===== src/rtl/fetch_queue.sv =====
`timescale 1ns/1ps
// Sequential instruction prefetcher feeding a DEPTH-entry {pc, word} queue; one read outstanding.
// Optional starvation counter on stall_cnt is built only when FETCH_STALL_CNT_EN is defined.
module fetch_queue #(
  parameter int ADDR_W = 8,
  parameter int DATA_W = 8,
  parameter int DEPTH = 4,
  parameter int MEM_LAT = 2,
  parameter logic [ADDR_W-1:0] RESET_PC = '0
) (
  input  logic              clk,
  input  logic              rst,
  input  logic              en,
  input  logic              redirect,
  input  logic [ADDR_W-1:0] redirect_pc,
  output logic [ADDR_W-1:0] mem_addr,
  output logic              mem_rd,
  input  logic [DATA_W-1:0] mem_data,
  output logic              valid,
  output logic [DATA_W-1:0] inst_out,
  output logic [ADDR_W-1:0] inst_pc,
  input  logic              ack,
  output logic [15:0]       stall_cnt
);
  localparam int PW = $clog2(DEPTH);
  localparam int CW = PW + 1;

  typedef enum logic [1:0] {IDLE, ISSUE, WAIT, CAPTURE} state_t;

  state_t            state, state_nxt;
  logic [ADDR_W-1:0] fpc;
  logic [2:0]        wcnt;
  logic [ADDR_W-1:0] pc_q [DEPTH];
  logic [DATA_W-1:0] dat_q [DEPTH];
  logic [PW-1:0]     head, tail;
  logic [CW-1:0]     count, count_nxt;
  logic              push, pop;

  assign valid    = (count != '0);
  assign inst_out = dat_q[head];
  assign inst_pc  = pc_q[head];
  assign push     = (state == CAPTURE) && !redirect;
  assign pop      = valid && ack && !redirect;
  assign count_nxt = count + CW'(push) - CW'(pop);

  // No read is in flight while IDLE, so free space is judged on the post-pop occupancy alone.
  always_comb begin
    state_nxt = state;
    case (state)
      IDLE:    if (en && (count_nxt < CW'(DEPTH))) state_nxt = ISSUE;
      ISSUE:   state_nxt = (MEM_LAT == 1) ? CAPTURE : WAIT;
      WAIT:    if (wcnt <= 3'd1) state_nxt = CAPTURE;
      CAPTURE: state_nxt = (en && (count_nxt < CW'(DEPTH))) ? ISSUE : IDLE;
      default: state_nxt = IDLE;
    endcase
    if (redirect) state_nxt = IDLE;
  end

  always_ff @(posedge clk or posedge rst) begin
    if (rst) begin
      state    <= IDLE;
      fpc      <= RESET_PC;
      wcnt     <= '0;
      mem_addr <= '0;
      mem_rd   <= 1'b0;
      head     <= '0;
      tail     <= '0;
      count    <= '0;
      for (int i = 0; i < DEPTH; i++) begin
        pc_q[i]  <= '0;
        dat_q[i] <= '0;
      end
    end else begin
      state  <= state_nxt;
      mem_rd <= (state_nxt == ISSUE);
      // mem_addr holds through WAIT/CAPTURE and doubles as the pc of the word being captured.
      if (state_nxt == ISSUE) mem_addr <= fpc;
      if (redirect) begin
        fpc   <= redirect_pc;
        head  <= '0;
        tail  <= '0;
        count <= '0;
      end else begin
        if (state == ISSUE) begin
          fpc  <= fpc + 1'b1;
          wcnt <= 3'(MEM_LAT - 1);
        end else if (state == WAIT) begin
          wcnt <= wcnt - 3'd1;
        end
        if (push) begin
          pc_q[tail]  <= mem_addr;
          dat_q[tail] <= mem_data;
          tail        <= tail + 1'b1;
        end
        if (pop) head <= head + 1'b1;
        count <= count_nxt;
      end
    end
  end

`ifdef FETCH_STALL_CNT_EN
  logic [15:0] stall_q;

  always_ff @(posedge clk or posedge rst) begin
    if (rst) begin
      stall_q <= '0;
    end else if (en && !valid && !redirect && (stall_q != 16'hFFFF)) begin
      stall_q <= stall_q + 16'd1;
    end
  end

  assign stall_cnt = stall_q;
`else
  assign stall_cnt = '0;
`endif

endmodule


===== config.mk =====
export PLATFORM = asap7
export DESIGN_NAME = fetch_queue
export DESIGN_NICKNAME = d
export VERILOG_FILES = /design/src/rtl/fetch_queue.sv
export SDC_FILE = /design/constraint.sdc
export NUM_CORES = 1
export LEC_CHECK = 0
export BUFFER_PORTS_ARGS = -buffer_cell BUFx2_ASAP7_75t_R
export CORE_UTILIZATION = 59
export CORNER = TC
export DETAILED_ROUTE_END_ITERATION = 6
export PLACE_DENSITY = 0.82
export SKIP_CTS_REPAIR_TIMING = 1
export SYNTH_ARGS = -nofsm -noshare
export SYNTH_HDL_FRONTEND = slang
export SYNTH_SLANG_ARGS = --single-unit

===== constraint.sdc =====
# times in ps, capacitances in fF
create_clock -name clk -period 440 [get_ports clk]
set_clock_uncertainty 20 [all_clocks]
set_input_delay 22 -clock clk [delete_from_list [all_inputs] [get_ports clk]]
set_output_delay 22 -clock clk [all_outputs]
set_load 0.5 [all_outputs]

==> flow_summary.json, run 1 <==
{
  "seq_area_um2": 35.25,
  "first_pass_iters": 5,
  "finalPower_mw": 0.8764,
  "vdd_drop_max_uv": 5197,
  "clkLatencyLatePin_ps": 64,
  "grt_usage": 0.09115,
  "finalSetupTns_ps": 0,
  "design.core.area_um2": 118.4,
  "ys_ff_latch": 93,
  "initial_core_util": 0.6075,
  "pin_count": 63,
  "cts_buffers": 9,
  "routed_wl_um": 1275,
  "slew_viol_final": 0,
  "setup_viol": 0,
  "swShare": 0.3349,
  "clk_path_buf_depth": 2,
  "htreeDepth": 3,
  "m2_length_um": 425,
  "hpwl_um": 812.3,
  "pwr_density_cell_nw_per_um2": 10260,
  "die_area_um2": 170.0,
  "yosysTopAreaCell": "DFFASRHQNx1",
  "grt_pass1_wl_um": 1995,
  "hold_viol_final": 7,
  "endpoint_kind": "output port",
  "cap_viol_max_count": 0,
  "grt-ovfl-total": 0,
  "syn_avg_cell_area_um2": 0.1413,
  "grt_max_degree": 81,
  "cp_cell_sequence": "BUFx10 -> NAND2x1 -> OA211x2 -> AO21x1 -> BUFx2",
  "reg2reg_to": "mem_addr[5]",
  "crit_buf_inv": 2,
  "cp-endpoint": "inst_pc[2]",
  "vias_per_cell": 6.390,
  "slew_headroom": 0.1164,
  "internal_power_mw": 0.5828,
  "period_needed_ps": 388.0,
  "rsz0062_at_grt": "false",
  "drtIter0Drc": 109,
  "grt_pass1_vias": 4385,
  "hold_class": "primary input to async pin",
  "wl_m4_um": 137,
  "ys_seq_area_frac": 0.4902,
  "finalCritPeriodShare": 0.8819,
  "p_seq_frac": 0.378,
  "synthArstFlopShare": 1.000,
  "required_ps": 398,
  "status": "finished, violations left",
  "pwr-share-comb": 0.455,
  "drive_above_1_share": 0.3635,
  "startpoint": "head[1]",
  "synth_flop_cell": "DFFASRHQNx1",
  "critPathTopFamily": "flip-flops",
  "whs_ps": -11.25,
  "fin_nets": 714,
  "ant_nets": 0,
  "crit_slowest_cell": "DFFASRHQNx1",
  "rr_startpoint": "state[0]",
  "yosysMostFrequentCell": "DFFASRHQNx1",
  "wire_per_inst_um": 1.643,
  "syn_area_um2": 71.92,
  "area_growth_syn_to_layout_pct": 18.77,
  "multi_input_area_um2": 29.87,
  "syn_inst": 509,
  "cts.sinks": 93,
  "cp-start-kind": "flip-flop",
  "yosys_warnings": 1,
  "dieHeight_um": 13.04,
  "ys_types": 31,
  "antenna_cells": 0,
  "via_count": 4959,
  "drcViolationCount": 0,
  "cp.depth": 5,
  "criticalPathCategory": "flip-flop to output port",
  "cts_tree": "built",
  "power.switching_mw": 0.2935,
  "fill_cells": 609,
  "worst_slew_pin_slew_ps": 282.8,
  "die_w_um": 13.04,
  "reg2reg_slack_ps": 63,
  "worstPathMaxFanout": 52,
  "leakagePower_nw": 56.43,
  "violations": "hold timing",
  "cp.arrival_ps": 346,
  "p_clk_frac": 0.167,
  "synth.area.top_cells": "DFFASRHQNx1 49%, OA21x2 10%, NAND2x1 9.7%, AO21x1 6.1%, BUFx2 3.8%",
  "rows": 40,
  "rr_worst_depth": 8,
  "post-route-util": 0.7216,
  "netlist.area_leader.share": 0.4902,
  "fmax_mhz": 2577,
  "port_buffers": 46,
  "routed-wl-m3_um": 665,
  "root_buffer": "BUFx4",
  "yosys-top-cells-count": "93 x DFFASRHQNx1, 80 x NAND2x1, 73 x OA21x2",
  "globalplace.congestion": 0.5360,
  "cts.reportedPaths.clkPinSlew_ps": 25,
  "slowest_delay_ps": 114
}
per-layer routing:
metal | part of all wire | track usage | up-vias
M7 | 0 | 0 | -
M6 | 0 | 0 | 0
M5 | 0.036 | 0.02483 | 0
M4 | 0.11 | 0.02619 | 47
M3 | 0.52 | 0.1911 | 308
M2 | 0.33 | 0.2049 | 2722
M1 | - | - | 1882
power by group through the flow:
stage / combinational [mW] / clock [mW] / sequential (mW)
6_report: 0.399 / 0.146 / 0.331
5_1_grt: 0.422 / 0.155 / 0.334
4_1_cts: 0.391 / 0.147 / 0.331
3_5_place_dp: 0.390 / 0 / 0.338
3_3_place_gp: 0.385 / 0 / 0.337
2_1_floorplan: 0.309 / 0 / 0.333
cell families (layout without fill, tap and decap cells):
logic type                 after synthesis  after routing  synth area share
AOI/OAI and AO/OA                      147            147            0.2037
xor gates and xnor gates                14             14           0.03142
adders and majority gates                1              1          0.002838
buffers and inverters                  112            192           0.09325
DFF                                     93             93            0.4902
other                                    2            109          0.001216
and+or+nand+nor                        140            140            0.1774
worst reg2reg max path: stages, from the launching register on:
cell         delay (ps)
DFFASRHQNx1          68
NOR2x1               26
XNOR2x2              39
OR3x1                33
FAx1                 27
XNOR2x2              41
XNOR2x2              42
NAND2x2              35
OA21x2               30
worst min path at each step:
stage | cells past startpoint | start | end | slack (ps)
6_report | 3 | rst | pc_q[9] | -11
5_1_grt | 5 | redirect_pc[0] | fpc[0] | 1
4_1_cts | 2 | redirect_pc[0] | fpc[0] | -47
3_5_place_dp | 2 | redirect_pc[0] | fpc[0] | 26
3_3_place_gp | 2 | redirect_pc[0] | fpc[0] | 26
2_1_floorplan | 1 | redirect_pc[0] | fpc[0] | 9
sequential cells by signal, indices dropped and copies added, names as in the netlist:
register	cells
count	3
dat_q	32
fpc	8
head	2
mem_addr	8
mem_rd	1
pc_q	32
state	2
tail	2
wcnt	3
area by class of cell:
| cell class | count | area share |
|---|---|---|
| clock buffer | 15 | 0.02014 |
| multi-input combinational | 302 | 0.3497 |
| timing repair buffer | 116 | 0.1027 |
| tie | 109 | 0.05581 |
| tap | 80 | 0.02731 |
| sequential | 93 | 0.4127 |
| inverter | 61 | 0.03158 |
cells in the final DEF (no fill, tap or decap), types with 6 or more instances in the layout:
master,instances
AND3x1,6
INVx1,60
XNOR2x2,12
NAND2x1,80
OA21x2,73
OR5x1,6
TIELOx1,16
NOR2x1,19
BUFx4,9
BUFx2,109
TIEHIx1,93
AO21x1,50
AND2x2,13
DFFASRHQNx1,93
BUFx3,8
OA211x2,17
through the flow:
step	area (µm²)	hold slack, ps	cells	worst slack [ps]
2_1_floorplan	76.60	9.144	616	31.64
3_3_place_gp	79.33	25.71	701	79.28
3_5_place_dp	79.33	26.09	701	68.63
4_1_cts	81.05	-46.56	716	56.14
5_1_grt	85.42	1.392	776	40.38
6_report	85.42	-11.25	776	51.98
(Power assumes the default switching activity.)
==> run 2, diff against run 1 <==
--- a/config.mk
+++ b/config.mk
@@ -6,10 +6,11 @@
 export NUM_CORES = 1
 export LEC_CHECK = 0
 export BUFFER_PORTS_ARGS = -buffer_cell BUFx2_ASAP7_75t_R
-export CORE_UTILIZATION = 59
+export CORE_MARGIN = 2.5
+export CORE_UTILIZATION = 64
 export CORNER = TC
 export DETAILED_ROUTE_END_ITERATION = 6
-export PLACE_DENSITY = 0.82
+export PLACE_DENSITY = 0.88
 export SKIP_CTS_REPAIR_TIMING = 1
 export SYNTH_ARGS = -nofsm -noshare
 export SYNTH_HDL_FRONTEND = slang
==> constraint.sdc (replaced) <==
# times in ps, capacitances in fF
create_clock -name clk -period 480 [get_ports clk]
set_clock_uncertainty 20 [all_clocks]
set_input_delay 24 -clock clk [delete_from_list [all_inputs] [get_ports clk]]
set_output_delay 24 -clock clk [all_outputs]
set_load 0.5 [all_outputs]
==> run 2 against run 1 <==
The run now ends clean; worst setup slack better by 19 ps; first-iteration DRC count is 65% higher; non-clock buffer count rose by 11; highest routed layer unchanged.
==> flow_summary.json, run 2 (synthesis gave the netlist of run 1 again) <==
{
  "finalSetupTns_ps": 0,
  "worstPathMaxFanout": 52,
  "status": "finished, final reports clean",
  "drtIter0Drc": 180,
  "root_buffer": "BUFx2",
  "port_buffers": 46,
  "finalPower_mw": 0.8020,
  "slowest_delay_ps": 119,
  "die_area_um2": 243.4,
  "cp.depth": 5,
  "grt-ovfl-total": 0,
  "htreeDepth": 3,
  "pwr_density_cell_nw_per_um2": 9348,
  "ant_nets": 0,
  "rr_startpoint": "state[1]",
  "crit_buf_inv": 2,
  "crit_slowest_cell": "DFFASRHQNx1",
  "setup_viol": 0,
  "finalCritPeriodShare": 0.8515,
  "rsz0062_at_grt": "false",
  "layout.cells.non_filler": 784,
  "drcViolationCount": 0,
  "dp.cells": 697,
  "cts.sinks": 93,
  "hpwl_um": 934.5,
  "rows": 38,
  "cap_viol_max_count": 0,
  "cp-endpoint": "inst_pc[3]",
  "endpoint_kind": "output port",
  "fin_nets": 725,
  "rr_worst_depth": 9,
  "clkLatencyLatePin_ps": 68,
  "reg2reg_slack_ps": 88,
  "first_pass_iters": 5,
  "vdd_drop_max_uv": 4401,
  "cts_tree": "built",
  "dp_slack_ps": 108.7,
  "via_count": 5100,
  "drive_above_1_share": 0.3743,
  "routed_wl_um": 1428,
  "die_w_um": 15.60,
  "startpoint": "head[1]",
  "fmax_mhz": 2447,
  "final_common_cell": "BUFx2",
  "hold_class": "primary input to flip-flop",
  "clk_path_buf_depth": 2,
  "whs_ps": 5.674,
  "design.core.area_um2": 108.0,
  "setup_slack_ps": 71.26,
  "layout_common_cells": "128 x BUFx2, 93 x DFFASRHQNx1, 93 x TIEHIx1",
  "antenna_cells": 0,
  "slew_headroom": 0.2310,
  "globalplace.congestion": 0.5434,
  "cp.arrival_ps": 365,
  "top_regs": "dat_q (32), pc_q (32)",
  "grt_pass1_wl_um": 2154,
  "cts_buffers": 9,
  "grt_pass1_vias": 4431,
  "dieHeight_um": 15.60,
  "worst_slew_pin_slew_ps": 246.1,
  "reg2reg_to": "state[0]",
  "slew_viol_final": 0,
  "required_ps": 436,
  "vias_per_cell": 6.505,
  "critPathTopFamily": "flip-flops",
  "grt_usage": 0.06604,
  "initial_core_util": 0.6657,
  "cts.reportedPaths.clkPinSlew_ps": 44,
  "leakagePower_nw": 56.39,
  "cp-start-kind": "flip-flop",
  "cp_cell_sequence": "BUFx6f -> NAND2x1 -> OA211x2 -> AO21x1 -> BUFx2",
  "period_needed_ps": 408.7,
  "grt_max_degree": 78,
  "pin_count": 63,
  "area_growth_syn_to_layout_pct": 19.28,
  "wire_per_inst_um": 1.821,
  "criticalPathCategory": "flip-flop to output port",
  "hold_viol_final": 0
}
==> run 2: layout make-up <==
type / instances / area (µm²)
Inverter: 61 / 2.697
Timing Repair Buffer: 127 / 9.462
Fill cell: 488 / 22.25
Tap cell: 76 / 2.216
Multi-Input combinational cell: 302 / 29.87
Tie cell: 109 / 4.768
Clock inverter: 2 / 0.1895
Sequential cell: 93 / 35.25
Clock buffer: 14 / 1.327
==> run 2: power by group <==
part	leakage [nW]	internal, mW	total [mW]	switching (mW)
logic	37.7	0.209	0.378	0.170
clock network	1.70	0.0461	0.120	0.0739
registers	17.0	0.267	0.304	0.0367
total	56.4	0.521	0.802	0.280
==> run 2: how the worst min path moves through the flow <==
stage	from	endpoint	slack, ps	depth (start not counted)
after floorplan	redirect_pc[0]	fpc[0]	11	1
after global placement	redirect_pc[0]	fpc[0]	28	2
after detailed placement	redirect_pc[0]	fpc[0]	28	2
after CTS	redirect_pc[0]	fpc[0]	-55	2
after global routing	mem_data[7]	dat_q[15]	-0.5	5
final	mem_data[7]	dat_q[7]	6	5
==> run 2: metrics by stage <==
step                      utilization  instance area [µm²]
after floorplan                     -                76.60
after global placement         0.7321                79.10
after detailed placement       0.7321                79.10
after CTS                      0.7462                80.61
after global routing           0.7941                85.79
final                          0.7941                85.79
==> run 2: tightest hold or removal path, stage by stage <==
cell and delay, ps:
BUFx2 15, BUFx2 17, BUFx2 17, BUFx2 21, OA21x2 24
==> run 2: layer usage <==
metal | routed length [µm] | GRT usage | part of all wire
M7 | 0 | 0 | 0
M4 | 175 | 0.02477 | 0.12
M5 | 61 | 0.02309 | 0.043
M2 | 457 | 0.1428 | 0.32
M3 | 734 | 0.1323 | 0.51
M6 | 0 | 0 | 0
==> run 3, diff against run 2 <==
--- a/config.mk
+++ b/config.mk
@@ -7,10 +7,11 @@
 export LEC_CHECK = 0
 export BUFFER_PORTS_ARGS = -buffer_cell BUFx2_ASAP7_75t_R
 export CORE_MARGIN = 2.5
-export CORE_UTILIZATION = 64
+export CORE_UTILIZATION = 65
 export CORNER = TC
+export CTS_BUF_LIST = BUFx8_ASAP7_75t_R
 export DETAILED_ROUTE_END_ITERATION = 6
-export PLACE_DENSITY = 0.88
+export PLACE_DENSITY = 0.89
 export SKIP_CTS_REPAIR_TIMING = 1
 export SYNTH_ARGS = -nofsm -noshare
 export SYNTH_HDL_FRONTEND = slang
==> run 3 against run 2 <==
The flow now finishes with violations (hold timing); clock power rose by 30%; first-iteration DRC count fell by 50%; non-clock buffer count fell by 37; power rose by 3.2%; worst setup slack improved by 25 ps; critical path depth rose by 3; sequential cell count did not move; register-to-register slack improved by 8 ps; design area fell by 2.4%; sequential share of layout area rose by 1.0 points; global-route usage fell by 0.053 points; critical path type is now flip-flop to flip-flop.
==> flow_summary.json, run 3 (synthesis gave the netlist of run 1 again) <==
{
  "vdd_drop_max_uv": 5011,
  "antenna_cells": 0,
  "slew_headroom": 0.2909,
  "fill_cells": 498,
  "fin_nets": 688,
  "drtIter0Drc": 90,
  "wire_per_inst_um": 1.845,
  "period_needed_ps": 383.3,
  "first_pass_iters": 4,
  "cts_buffers": 9,
  "rsz0062_at_grt": "false",
  "hold_viol_final": 3,
  "dp.cells": 698,
  "design.core.area_um2": 107.5,
  "layout_common_cells": "93 x DFFASRHQNx1, 93 x TIEHIx1, 80 x NAND2x1",
  "worstPathMaxFanout": 11,
  "pin_count": 63,
  "seq_area_um2": 35.25,
  "grt_max_degree": 69,
  "area_growth_syn_to_layout_pct": 16.44,
  "finalSetupTns_ps": 0,
  "grt_pass1_wl_um": 2116,
  "path_common_cell": "XNOR2x2",
  "port_buffers": 46,
  "worst_slew_pin_slew_ps": 226.9,
  "status": "finished, violations left",
  "setup_slack_ps": 96.74,
  "criticalPathCategory": "flip-flop to flip-flop",
  "fmax_mhz": 2609,
  "ant_nets": 0,
  "place_area_um2": 79.13,
  "rows": 38,
  "routed_wl_um": 1378,
  "grt-ovfl-total": 0,
  "cp.arrival_ps": 400,
  "dieHeight_um": 15.52,
  "pwr_density_cell_nw_per_um2": 9884,
  "via_count": 4988,
  "endpoint_kind": "flip-flop",
  "htreeDepth": 3,
  "cts.reportedPaths.clkPinSlew_ps": 18,
  "slowest_delay_ps": 65,
  "grt_pass1_vias": 4215,
  "leakagePower_nw": 54.73,
  "final_cell_area_um2": 83.75,
  "vias_per_cell": 6.677,
  "cp_cell_sequence": "NOR2x1 -> XNOR2x2 -> OR3x1 -> FAx1 -> XNOR2x2 -> XNOR2x2 -> NAND2x2 -> OA21x2",
  "globalplace.congestion": 0.5228,
  "die_w_um": 15.52,
  "finalPower_mw": 0.8277,
  "clk_path_buf_depth": 2,
  "cts.sinks": 93,
  "hpwl_um": 940.8,
  "whs_ps": -2.062,
  "cts_tree": "built",
  "required_ps": 497,
  "top_regs": "dat_q (32), pc_q (32)",
  "setup_viol": 0,
  "initial_core_util": 0.6692,
  "violations": "hold timing",
  "drcViolationCount": 0,
  "multi_input_area_um2": 29.87,
  "cp-start-kind": "flip-flop",
  "clkLatencyLatePin_ps": 56,
  "finalCritPeriodShare": 0.7985,
  "grt_usage": 0.06552,
  "cap_viol_max_count": 0,
  "layout.cells.non_filler": 747,
  "hold_class": "primary input to async pin",
  "root_buffer": "BUFx8",
  "drive_above_1_share": 0.3383,
  "dp_slack_ps": 105.4,
  "die_area_um2": 240.8,
  "crit_slowest_cell": "DFFASRHQNx1",
  "slew_viol_final": 0
}
==> run 3: cell count changes in the layout (fill, tap and decap cells not counted), sizes merged <==
cell and delta:
INV +4, BUF -41
==> run 3: final timing paths <==
check / startpoint / end / slack, ps / depth (start not counted)
setup / recovery: state[1] / mem_addr[3] / 97 / 8
hold / removal: rst / pc_q[26] / -2 / 3
setup reg to reg: state[1] / mem_addr[3] / 97 / 8
hold reg to reg: dat_q[4] / dat_q[4] / 50 / 2
max in group asynchronous: rst / wcnt[0] / 316 / 4
min in group clk: redirect_pc[1] / fpc[1] / 1 / 4
==> run 3: layout make-up <==
class                           instances  area share
Multi-Input combinational cell        302      0.3567
Sequential cell                        93      0.4210
Clock buffer                           10     0.02089
Inverter                               61     0.03221
Timing Repair Buffer                   90     0.08026
Tie cell                              109     0.05693
Tap cell                               76     0.02646
Clock inverter                          6    0.005571
==> run 3: critical path, delay by kind of cell, from the launching register on <==
kind / cells / cell delay, ps
AOI/OAI and AO/OA: 1 / 29
xor gates and xnor gates: 3 / 124
adders and majority gates: 1 / 29
DFF: 1 / 65
and+or+nand+nor: 3 / 94
==> run 3: per-stage QoR <==
stage	hold slack (ps)	utilization
finish	-2.062	0.7792
global route	0.4123	0.7792
CTS	-33.07	0.7568
detailed placement	28.22	0.7362
global placement	27.87	0.7362
floorplan	11.14	-
==> run 3: routing by layer <==
| layer | vias to the layer above | track usage | wire length [µm] |
|---|---|---|---|
| M7 | - | 0 | 0 |
| M6 | 0 | 0 | 0 |
| M5 | 0 | 0.01935 | 49 |
| M4 | 44 | 0.02498 | 172 |
| M3 | 356 | 0.1284 | 693 |
| M2 | 2757 | 0.1472 | 463 |
| M1 | 1831 | - | - |
==> run 3: power breakdown <==
group	switching, mW	internal, mW	leakage (nW)
clock	0.0800	0.0760	2.90
sequential	0.0350	0.269	17.0
combinational	0.169	0.199	34.8
